### src/rtl/cam_frame_capture.sv
// Single-frame capture from the camera pixel bus into a 16-bit frame buffer.
// Byte pairs are packed low-first and written as a one-cycle strobe stream.
module cam_frame_capture #(
  parameter int ADDR_WIDTH = 14,
  parameter int MAX_LINES  = 1023
) (
  input  logic                  clk,
  input  logic                  reset,
  input  logic                  capture_trigger,
  input  logic                  cvclk,
  input  logic                  cvsync,
  input  logic                  chsync,
  input  logic [7:0]            ycbcr,
  output logic                  wr_en,
  output logic [ADDR_WIDTH-1:0] wr_addr,
  output logic [15:0]           wr_data,
  output logic                  busy,
  output logic                  capture_done,
  output logic                  overflow,
  output logic [9:0]            line_count,
  output logic [ADDR_WIDTH:0]   word_count
);

  localparam logic [1:0] IDLE    = 2'd0;
  localparam logic [1:0] ARMED   = 2'd1;
  localparam logic [1:0] CAPTURE = 2'd2;
  localparam logic [1:0] DONE    = 2'd3;

  localparam logic [ADDR_WIDTH:0] CAP =
    {1'b1, {ADDR_WIDTH{1'b0}}};
  localparam logic [9:0] LMAX = 10'(MAX_LINES);

  logic [1:0] state;
  logic       clk_s1, clk_s2, clk_s3;
  logic       vs_s1, vs_s2, vs_p;
  logic       hs_s1, hs_s2, hs_p;
  logic [7:0] px_s1, px_s2;
  logic       trig_p;
  logic       pending;
  logic [7:0] low;

  logic        pix_ev, vs_rise, vs_fall, hs_fall;
  logic        trig_rise, take, line_end, word_rdy;
  logic [15:0] word;

  assign pix_ev    = clk_s2 & ~clk_s3;
  assign vs_rise   = vs_s2 & ~vs_p;
  assign vs_fall   = ~vs_s2 & vs_p;
  assign hs_fall   = ~hs_s2 & hs_p;
  assign trig_rise = capture_trigger & ~trig_p;

  // A frame ending while the line is still open closes that line too
  assign take     = pix_ev & hs_s2 & vs_s2;
  assign line_end = hs_fall | (vs_fall & hs_s2);
  assign word_rdy = pending & (take | line_end);
  assign word     = take ? {px_s2, low} : {8'h00, low};

  assign busy = (state == ARMED) | (state == CAPTURE);

  always_ff @(posedge clk) begin
    if (reset) begin
      state        <= IDLE;
      clk_s1       <= 1'b0;
      clk_s2       <= 1'b0;
      clk_s3       <= 1'b0;
      vs_s1        <= 1'b0;
      vs_s2        <= 1'b0;
      vs_p         <= 1'b0;
      hs_s1        <= 1'b0;
      hs_s2        <= 1'b0;
      hs_p         <= 1'b0;
      px_s1        <= 8'h00;
      px_s2        <= 8'h00;
      trig_p       <= 1'b0;
      pending      <= 1'b0;
      low          <= 8'h00;
      wr_en        <= 1'b0;
      wr_addr      <= '0;
      wr_data      <= 16'h0000;
      capture_done <= 1'b0;
      overflow     <= 1'b0;
      line_count   <= 10'd0;
      word_count   <= '0;
    end else begin
      clk_s1 <= cvclk;
      clk_s2 <= clk_s1;
      clk_s3 <= clk_s2;
      vs_s1  <= cvsync;
      vs_s2  <= vs_s1;
      vs_p   <= vs_s2;
      hs_s1  <= chsync;
      hs_s2  <= hs_s1;
      hs_p   <= hs_s2;
      px_s1  <= ycbcr;
      px_s2  <= px_s1;
      trig_p <= capture_trigger;
      wr_en  <= 1'b0;

      unique case (state)
        IDLE: begin
          if (trig_rise) begin
            state        <= ARMED;
            capture_done <= 1'b0;
            overflow     <= 1'b0;
            line_count   <= 10'd0;
            word_count   <= '0;
            wr_addr      <= '0;
            pending      <= 1'b0;
          end
        end
        ARMED: begin
          if (vs_rise) begin
            state   <= CAPTURE;
            pending <= 1'b0;
          end
        end
        CAPTURE: begin
          if (take && !pending) begin
            low     <= px_s2;
            pending <= 1'b1;
          end
          if (word_rdy) begin
            pending <= 1'b0;
            // Full buffer: drop the word, never wrap the address
            if (word_count == CAP) begin
              overflow <= 1'b1;
            end else begin
              wr_en      <= 1'b1;
              wr_data    <= word;
              wr_addr    <= word_count[ADDR_WIDTH-1:0];
              word_count <= word_count + 1'b1;
            end
          end
          if (line_end && line_count != LMAX) begin
            line_count <= line_count + 10'd1;
          end
          if (vs_fall) begin
            state <= DONE;
          end
        end
        DONE: begin
          capture_done <= 1'b1;
          state        <= IDLE;
        end
      endcase
    end
  end

endmodule

### config.mk
export PLATFORM = asap7
export DESIGN_NAME = cam_frame_capture
export DESIGN_NICKNAME = d
export VERILOG_FILES = /design/src/rtl/cam_frame_capture.sv
export SDC_FILE = /design/constraint.sdc
export NUM_CORES = 1
export LEC_CHECK = 0
export BUFFER_PORTS_ARGS = -buffer_cell BUFx2_ASAP7_75t_R
export CAP_MARGIN = 20
export CORE_ASPECT_RATIO = 1.25
export CORE_UTILIZATION = 30
export CORNER = BC
export DETAILED_ROUTE_END_ITERATION = 8
export SKIP_CTS_REPAIR_TIMING = 1
export SYNTH_ARGS = -nofsm -noshare
export SYNTH_HDL_FRONTEND = slang
export SYNTH_SLANG_ARGS = --single-unit
### constraint.sdc
# times in ps, capacitances in fF
create_clock -name clk -period 450 [get_ports clk]
set_input_delay 67.5 -clock clk [delete_from_list [all_inputs] [get_ports clk]]
set_output_delay 67.5 -clock clk [all_outputs]
set_load 5 [all_outputs]
==> results.py, run 1 <==
metrics = {
    "outcome": {
        "run_status": "completed",
    },
    "layout": {
        "layout_commonest_cell": "DFFHQNx1",
        "final_core_util": 0.351,
        "drive_above_1_share": 0.328,
        "fin_nets": 541,
        "layout_common_cells": "DFFHQNx1 (95), INVx1 (79), BUFx2 (72)",
        "area_growth_pct": 15.7,
        "antenna_cells": 0,
    },
    "power": {
        "power_frac_seq": 0.533,
        "leakage_nw": 43.7,
        "switching_share": 0.226,
        "finalPower_uw": 607,
        "p_int_uw": 470,
        "p_per_area_nw_per_um2": 8820,
        "switchingPower_uw": 137,
        "power_frac_clock": 0.403,
        "ir_worst_vdd_mv": 2.20,
        "combPwrFrac": 0.064,
    },
    "critical_path": {
        "crit_type": "reg2reg",
        "start_kind": "flip-flop",
        "critical_path_required_ps": 492,
        "r2r_start": "state[1]",
        "crit_fanout": 33,
        "crit_arrival_ps": 341,
        "setup.worst_path.end_class": "flip-flop",
        "reg2reg_depth": 6,
        "critPathLaunch": "state[1]",
    },
    "clock_tree": {
        "h-tree-depth": 3,
        "clk_pin_slew_ps": 21,
        "clk_latency_ps": 49,
        "cts_root_buf": "BUFx4",
        "numCtsBuffers": 9,
        "cts_sinks": 95,
        "cts_max_path_buffers": 2,
        "cts_tree": "built",
    },
    "sta": {
        "finalSetupViolations": 0,
        "final_max_slew_viol_count": 0,
        "max_freq_mhz": 3340,
        "rsz0062_at_grt": "no",
        "tightest_slew_ps": 200,
        "hold_viol": 0,
        "fin_skew_ps": 4.02,
        "maxSlewHeadroom": 0.375,
        "period_share": 0.665,
        "fin_tns_setup_ps": 0,
        "min_period_ps": 299,
    },
    "logic_synthesis": {
        "yosysSeqAreaShare": 0.466,
        "synth-seq-cells": 95,
        "synth_ff_type": "DFFHQNx1",
        "ys_warn_count": 1,
        "synth_area_um2": 59.5,
        "synth_fp_nets": 482,
        "async_reset_ff_frac": 0,
        "avgSynthCellArea_um2": 0.127,
        "synth_cell_types": 34,
        "syn_inst": 468,
    },
    "drt": {
        "vias": 3980,
        "firstDrtPassIters": 3,
        "final_antenna_net_count": 0,
        "vias_per_cell": 6.15,
        "drt_iter0_drc": 67,
        "drt_wl_total_um": 1160,
        "routedWlPerCell_um": 1.79,
        "drc": 0,
    },
    "global_route": {
        "grt_max_degree": 58,
        "grtUsageTotal": 0.0554,
        "use_m4": 0.0154,
        "gr-usage-m2": 0.118,
        "overflow": 0,
        "grt_pass1_vias": 3967,
        "grt.busiest_layer": "M2",
        "use_m3": 0.116,
        "grt_pass1_wl_um": 1870,
    },
    "die": {
        "coreArea_um2": 196,
        "rows": 58,
        "die_height_um": 17.7,
        "ios": 73,
        "die-width_um": 14.6,
        "initial_utilization": 0.303,
        "die_area_um2": 259,
    },
    "min_path": {
        "min_path_cells": 2,
        "hp-class": "in2reg",
        "hold_path_startpoint": "ycbcr[4]",
    },
    "placed_design": {
        "dpl.hpwl_um": 853,
        "gp_congestion": 0.547,
        "port_buffers": 72,
    },
    "run": {
        "cap_violations": 0,
    },
}
## synthesized netlist by cell type, drive strengths merged, types with 17 or more instances
library cell / instances / share of area
DFFHQN: 95 / 0.47
AND3: 32 / 0.047
NOR2: 18 / 0.026
INV: 80 / 0.059
OR3: 22 / 0.034
AND2: 31 / 0.047
OA21: 21 / 0.036
OA211: 17 / 0.033
NAND2: 17 / 0.025
BUF: 26 / 0.034
AOI21: 18 / 0.035
AO21: 43 / 0.063
## critical path, stage by stage, from the launching register on
cell and delay, ps:
DFFHQNx1 55, INVx2 25, NAND2x1 24, OR4x1 41, NAND3x1 83, AND2x2 33
OA21x2 17
## per-layer routing
layer,wire length (um),up-vias
M1,-,1674
M2,469,2123
M3,591,130
M4,55,53
M5,43,0
M6,0,0
M7,0,-
## sequential cells by signal, summed over array words and instances (netlist names), 2 cells and up
register    cells
state           2
px_s2           8
px_s1           8
low             8
wr_data        16
line_count     10
wr_addr        14
word_count     15
## cell families (layout without fill, tap and decap cells)
kind of cell	after synthesis	count (layout)	share of synthesized area
and+or+nand+nor	148	148	0.229
AOI/OAI and AO/OA	118	118	0.209
buffers and inverters	106	169	0.0931
DFF	95	95	0.466
xor gates and xnor gates	1	1	0.00270
## power groups by stage
stage	registers (mW)	logic (mW)	clock network (mW)
final	0.324	0.0390	0.245
after global routing	0.324	0.0409	0.255
after CTS	0.324	0.0392	0.247
after detailed placement	0.337	0.0391	0
after global placement	0.336	0.0389	0
after floorplan	0.335	0.0363	0
## cell type report
class                           count  area (um2)
Sequential cell                    95        27.7
Multi-Input combinational cell    267        26.3
Clock inverter                      1       0.321
Clock buffer                       14        2.26
Fill cell                         916         127
Tap cell                          116        3.38
Inverter                           80        3.51
Timing Repair Buffer               74        5.42
## stage by stage
| step | std cells | area [um2] | hold slack, ps | setup WS, ps |
|---|---|---|---|---|
| after floorplan | 468 | 59.5 | 32.8 | 220 |
| final | 647 | 68.9 | 27.7 | 151 |
| after CTS | 647 | 68.9 | 26.4 | 155 |
| after global routing | 647 | 68.9 | 25.0 | 139 |
| after global placement | 632 | 66.3 | 33.0 | 157 |
| after detailed placement | 632 | 66.3 | 33.1 | 152 |
## path summary, 6_finish.rpt
kind,to,slack (ps)
max,wr_addr[6],151
min,px_s1[4],28
max reg2reg,wr_addr[6],151
min reg2reg,clk_s2,33
Note: power is estimated with default switching activity, not from simulation.
==> inputs of run 2 (changes only) <==
Clock period 450 ps to 280 ps, I/O delays scaled along.
==> results.py, run 2 (synthesized netlist as in run 1, its figures left out) <==
metrics = {
    "outcome": {
        "run_status": "completed",
    },
    "clock_tree": {
        "h-tree-depth": 3,
        "cts_max_path_buffers": 2,
        "numCtsBuffers": 9,
        "cts_sinks": 95,
        "clk_latency_ps": 49,
        "clk_pin_slew_ps": 23,
        "cts_tree": "built",
        "cts_root_buf": "BUFx4",
    },
    "global_route": {
        "grt_max_degree": 58,
        "grt_pass1_wl_um": 1830,
        "grt_pass1_vias": 3793,
        "grtUsageTotal": 0.0546,
        "overflow": 0,
    },
    "layout": {
        "antenna_cells": 0,
        "design_area_um2": 69.3,
        "largest-register": "wr_data",
        "top_regs": "wr_data: 16 flops, word_count: 15 flops, wr_addr: 14 flops",
        "area_growth_pct": 16.4,
        "final_core_util": 0.353,
        "layout_common_cells": "DFFHQNx1 (95), BUFx2 (81), INVx1 (79)",
        "fin_nets": 554,
        "layout_commonest_cell": "DFFHQNx1",
        "drive_above_1_share": 0.345,
        "largest_reg_flops": 16,
    },
    "placed_design": {
        "port_buffers": 72,
        "gp_congestion": 0.525,
        "dpl.hpwl_um": 856,
        "postPlaceCellArea_um2": 66.8,
    },
    "die": {
        "coreArea_um2": 196,
        "ios": 73,
        "die_area_um2": 259,
        "rows": 58,
        "initial_utilization": 0.303,
        "die-width_um": 14.6,
        "die_height_um": 17.7,
    },
    "power": {
        "ir_worst_vdd_mv": 2.79,
        "p_per_area_nw_per_um2": 12900,
        "finalPower_uw": 892,
        "leakage_nw": 43.9,
    },
    "critical_path": {
        "crit_type": "reg2reg",
        "crit_slowest_cell": "DFFHQNx1",
        "critPathLaunch": "state[1]",
        "crit_fanout": 16,
        "crit_path_frequent_cell": "OA21x2",
        "worstPathCellList": "INVx2 > BUFx3 > OA21x2 > OA21x2 > AND3x1 > AND3x1 > OA21x2",
        "setup.worst_path.end_class": "flip-flop",
        "critical_path_required_ps": 321,
        "start_kind": "flip-flop",
        "crit_arrival_ps": 281,
        "slowest_delay_ps": 56,
        "r2r_start": "state[1]",
    },
    "sta": {
        "tightest_slew_ps": 151,
        "finalSetupViolations": 0,
        "fin_tns_setup_ps": 0,
        "final_max_slew_viol_count": 0,
        "min_period_ps": 240,
        "worst_hold_slack_ps": 2.37,
        "maxSlewHeadroom": 0.527,
        "max_freq_mhz": 4170,
        "fin_skew_ps": 3.84,
        "rsz0062_at_grt": "no",
        "period_share": 0.856,
        "hold_viol": 0,
    },
    "drt": {
        "vias_per_cell": 6.14,
        "vias": 4056,
        "drt_wl_total_um": 1170,
        "final_antenna_net_count": 0,
        "drt_iter0_drc": 121,
        "firstDrtPassIters": 3,
        "routedWlPerCell_um": 1.76,
        "drc": 0,
    },
    "min_path": {
        "hold_path_startpoint": "ycbcr[1]",
        "hp-class": "in2reg",
    },
    "run": {
        "cap_violations": 0,
    },
}
## run 2: changes by cell type in the layout (fill, tap and decap cells not counted)
cell,delta
BUFx4f,-2
INVx6,+1
INVx5,+1
BUFx6f,+1
INVx3,+2
BUFx24,-2
BUFx3,+4
BUFx2,+9
## run 2: layer usage
layer	vias up	track usage	wire [um]
M5	0	0.0251	55
M7	-	0	0
M1	1701	-	-
M6	0	0	0
M4	61	0.0155	71
M3	175	0.109	576
M2	2119	0.117	462
## run 2: through the flow
stage,setup WS [ps],cells
after global placement,43.1,637
after CTS,42.1,653
final,40.2,661
after floorplan,56.0,468
after detailed placement,41.1,637
after global routing,32.6,661
## run 2: layout make-up
| type | instances | area [um2] |
|---|---|---|
| Multi-Input combinational cell | 267 | 26.3 |
| Timing Repair Buffer | 87 | 6.50 |
| Inverter | 80 | 3.51 |
| Sequential cell | 95 | 27.7 |
| Fill cell | 953 | 127 |
| Clock buffer | 11 | 1.22 |
| Clock inverter | 5 | 0.685 |
| Tap cell | 116 | 3.38 |
## run 2: critical path, delay by kind of cell, from the launching register on
| kind | cells | cell delay [ps] |
|---|---|---|
| AO/OA/AOI/OAI | 3 | 62 |
| AND/OR/NAND/NOR | 2 | 76 |
| flip-flops | 1 | 56 |
| buffers and inverters | 2 | 33 |
## run 2: report_power, final
group	leakage, nW	total, mW	switching, mW	internal [mW]
Combinational	27.0	0.0680	0.0400	0.0279
Sequential	15.6	0.519	0.00476	0.514
Clock	1.33	0.305	0.185	0.120
Total	43.9	0.892	0.230	0.661
## run 2: path summary, 6_finish.rpt
check / endpoint / slack (ps) / cells after the start
min: px_s1[1] / 2 / 2
min reg2reg: px_s2[1] / 31 / 1
max reg2reg: wr_addr[10] / 40 / 7
max: wr_addr[10] / 40 / 7
==> inputs of run 3 (changes only) <==
Settings changed: CELL_PAD_IN_SITES_DETAIL_PLACEMENT set to 0, CELL_PAD_IN_SITES_GLOBAL_PLACEMENT set to 2, CORE_UTILIZATION 30 to 37, PLACE_DENSITY_LB_ADDON set to 0.1, TNS_END_PERCENT set to 20.
==> results.py, run 3 (synthesized netlist as in run 1, its figures left out) <==
metrics = {
    "global_route": {
        "use_m4": 0.0206,
        "gr-usage-m2": 0.152,
        "grtUsageTotal": 0.0703,
        "grt_pass1_vias": 4011,
        "overflow": 0,
        "use_m3": 0.142,
        "grt.busiest_layer": "M2",
        "grt_pass1_wl_um": 1950,
        "grt_max_degree": 58,
    },
    "die": {
        "die-width_um": 13.3,
        "rows": 52,
        "initial_utilization": 0.376,
        "die_area_um2": 216,
        "ios": 73,
        "die_height_um": 16.2,
        "coreArea_um2": 158,
    },
    "critical_path": {
        "critical_path_required_ps": 318,
        "crit_fanout": 17,
        "cp_num_buf_inv": 1,
        "start_kind": "flip-flop",
        "worstPathCellList": "INVx1 > AND4x1 > OA31x2 > NAND2x1 > OR4x1 > AOI21x1",
        "critPathTopFamily": "simple AND/OR/NAND/NOR gates",
        "crit_arrival_ps": 279,
        "crit_slowest_cell": "DFFHQNx1",
        "setup.worst_path.end_class": "flip-flop",
        "crit_type": "reg2reg",
        "slowest_delay_ps": 50,
    },
    "min_path": {
        "hp-class": "in2reg",
    },
    "sta": {
        "fin_skew_ps": 3.67,
        "min_period_ps": 241,
        "hold_viol": 0,
        "period_share": 0.860,
        "tightest_slew_ps": 99.0,
        "maxSlewHeadroom": 0.691,
        "layout_setup_ws_ps": 39.1,
        "worst_hold_slack_ps": 4.49,
        "fin_tns_setup_ps": 0,
        "final_max_slew_viol_count": 0,
        "max_freq_mhz": 4150,
        "rsz0062_at_grt": "no",
        "finalSetupViolations": 0,
    },
    "drt": {
        "firstDrtPassIters": 3,
        "vias": 4167,
        "drc": 0,
        "final_antenna_net_count": 0,
        "drt_wl_total_um": 1210,
        "drt_iter0_drc": 146,
        "vias_per_cell": 6.40,
        "routedWlPerCell_um": 1.85,
    },
    "power": {
        "ir_worst_vdd_mv": 6.66,
        "p_per_area_nw_per_um2": 12800,
        "switching_share": 0.274,
        "p_int_uw": 646,
        "power_frac_clock": 0.340,
        "combPwrFrac": 0.078,
        "switchingPower_uw": 244,
        "power_frac_seq": 0.582,
        "leakage_nw": 43.8,
    },
    "layout": {
        "top_regs": "wr_data: 16 flops, word_count: 15 flops, wr_addr: 14 flops",
        "layout_common_cells": "DFFHQNx1 (95), BUFx2 (83), INVx1 (79)",
        "largest-register": "wr_data",
        "area_growth_pct": 16.6,
        "fin_nets": 556,
        "layout_commonest_cell": "DFFHQNx1",
        "drive_above_1_share": 0.347,
        "antenna_cells": 0,
        "largest_reg_flops": 16,
        "design_area_um2": 69.4,
        "nFillCells": 887,
    },
    "placed_design": {
        "dpl.hpwl_um": 829,
        "gp_congestion": 0.517,
        "pre_cts_ws_ps": 43.0,
        "postPlaceCellArea_um2": 66.3,
        "port_buffers": 72,
    },
    "clock_tree": {
        "cts_sinks": 95,
        "cts_tree": "built",
        "clk_latency_ps": 50,
        "h-tree-depth": 3,
        "cts_max_path_buffers": 2,
        "cts_root_buf": "BUFx4",
        "numCtsBuffers": 9,
        "clk_pin_slew_ps": 23,
    },
    "run": {
        "cap_violations": 0,
    },
    "outcome": {
        "run_status": "completed",
    },
}
run 3: power by group through the flow:
stage	Clock (mW)	Sequential (mW)	Combinational (mW)
2_1_floorplan	0	0.539	0.0584
3_3_place_gp	0	0.539	0.0665
3_5_place_dp	0	0.539	0.0667
4_1_cts	0.309	0.519	0.0668
5_1_grt	0.326	0.519	0.0731
6_report	0.303	0.519	0.0693
run 3: final cells by class:
cell class,instances,area [um2],share of cell area
repair buffers,89,6.58,0.0948
clock buffers,10,1.04,0.0149
multi-input cells,267,26.3,0.379
clock inverters,6,1.24,0.0179
well taps,104,3.03,0.0437
inverters,80,3.51,0.0507
flip-flops and latches,95,27.7,0.399
run 3: worst paths after layout:
kind / to / from / cells after the start / slack (ps)
setup / recovery: word_count[4] / vs_s2 / 6 / 39
hold / removal: trig_p / capture_trigger / 2 / 4
setup reg to reg: word_count[4] / vs_s2 / 6 / 39
hold reg to reg: px_s2[2] / px_s1[2] / 1 / 31
run 3: worst reg2reg max path: cells and delay by family, from the launching register on:
family	cells	stage delay, ps
compound gates	2	54
buf+inv	1	18
flops	1	50
simple gates	3	107
run 3: metrics by stage:
stage / util / std cells / total power, mW
finish: 0.438 / 651 / 0.891
global route: 0.438 / 651 / 0.918
CTS: 0.433 / 640 / 0.895
detailed placement: 0.418 / 624 / 0.606
global placement: 0.418 / 624 / 0.606
floorplan: - / 468 / 0.597
run 3: metal layers:
| layer | routed length, um | up-vias |
|---|---|---|
| M1 | - | 1705 |
| M2 | 503 | 2276 |
| M3 | 594 | 134 |
| M4 | 61 | 52 |
| M5 | 47 | 0 |
| M6 | 0 | 0 |
| M7 | 0 | - |
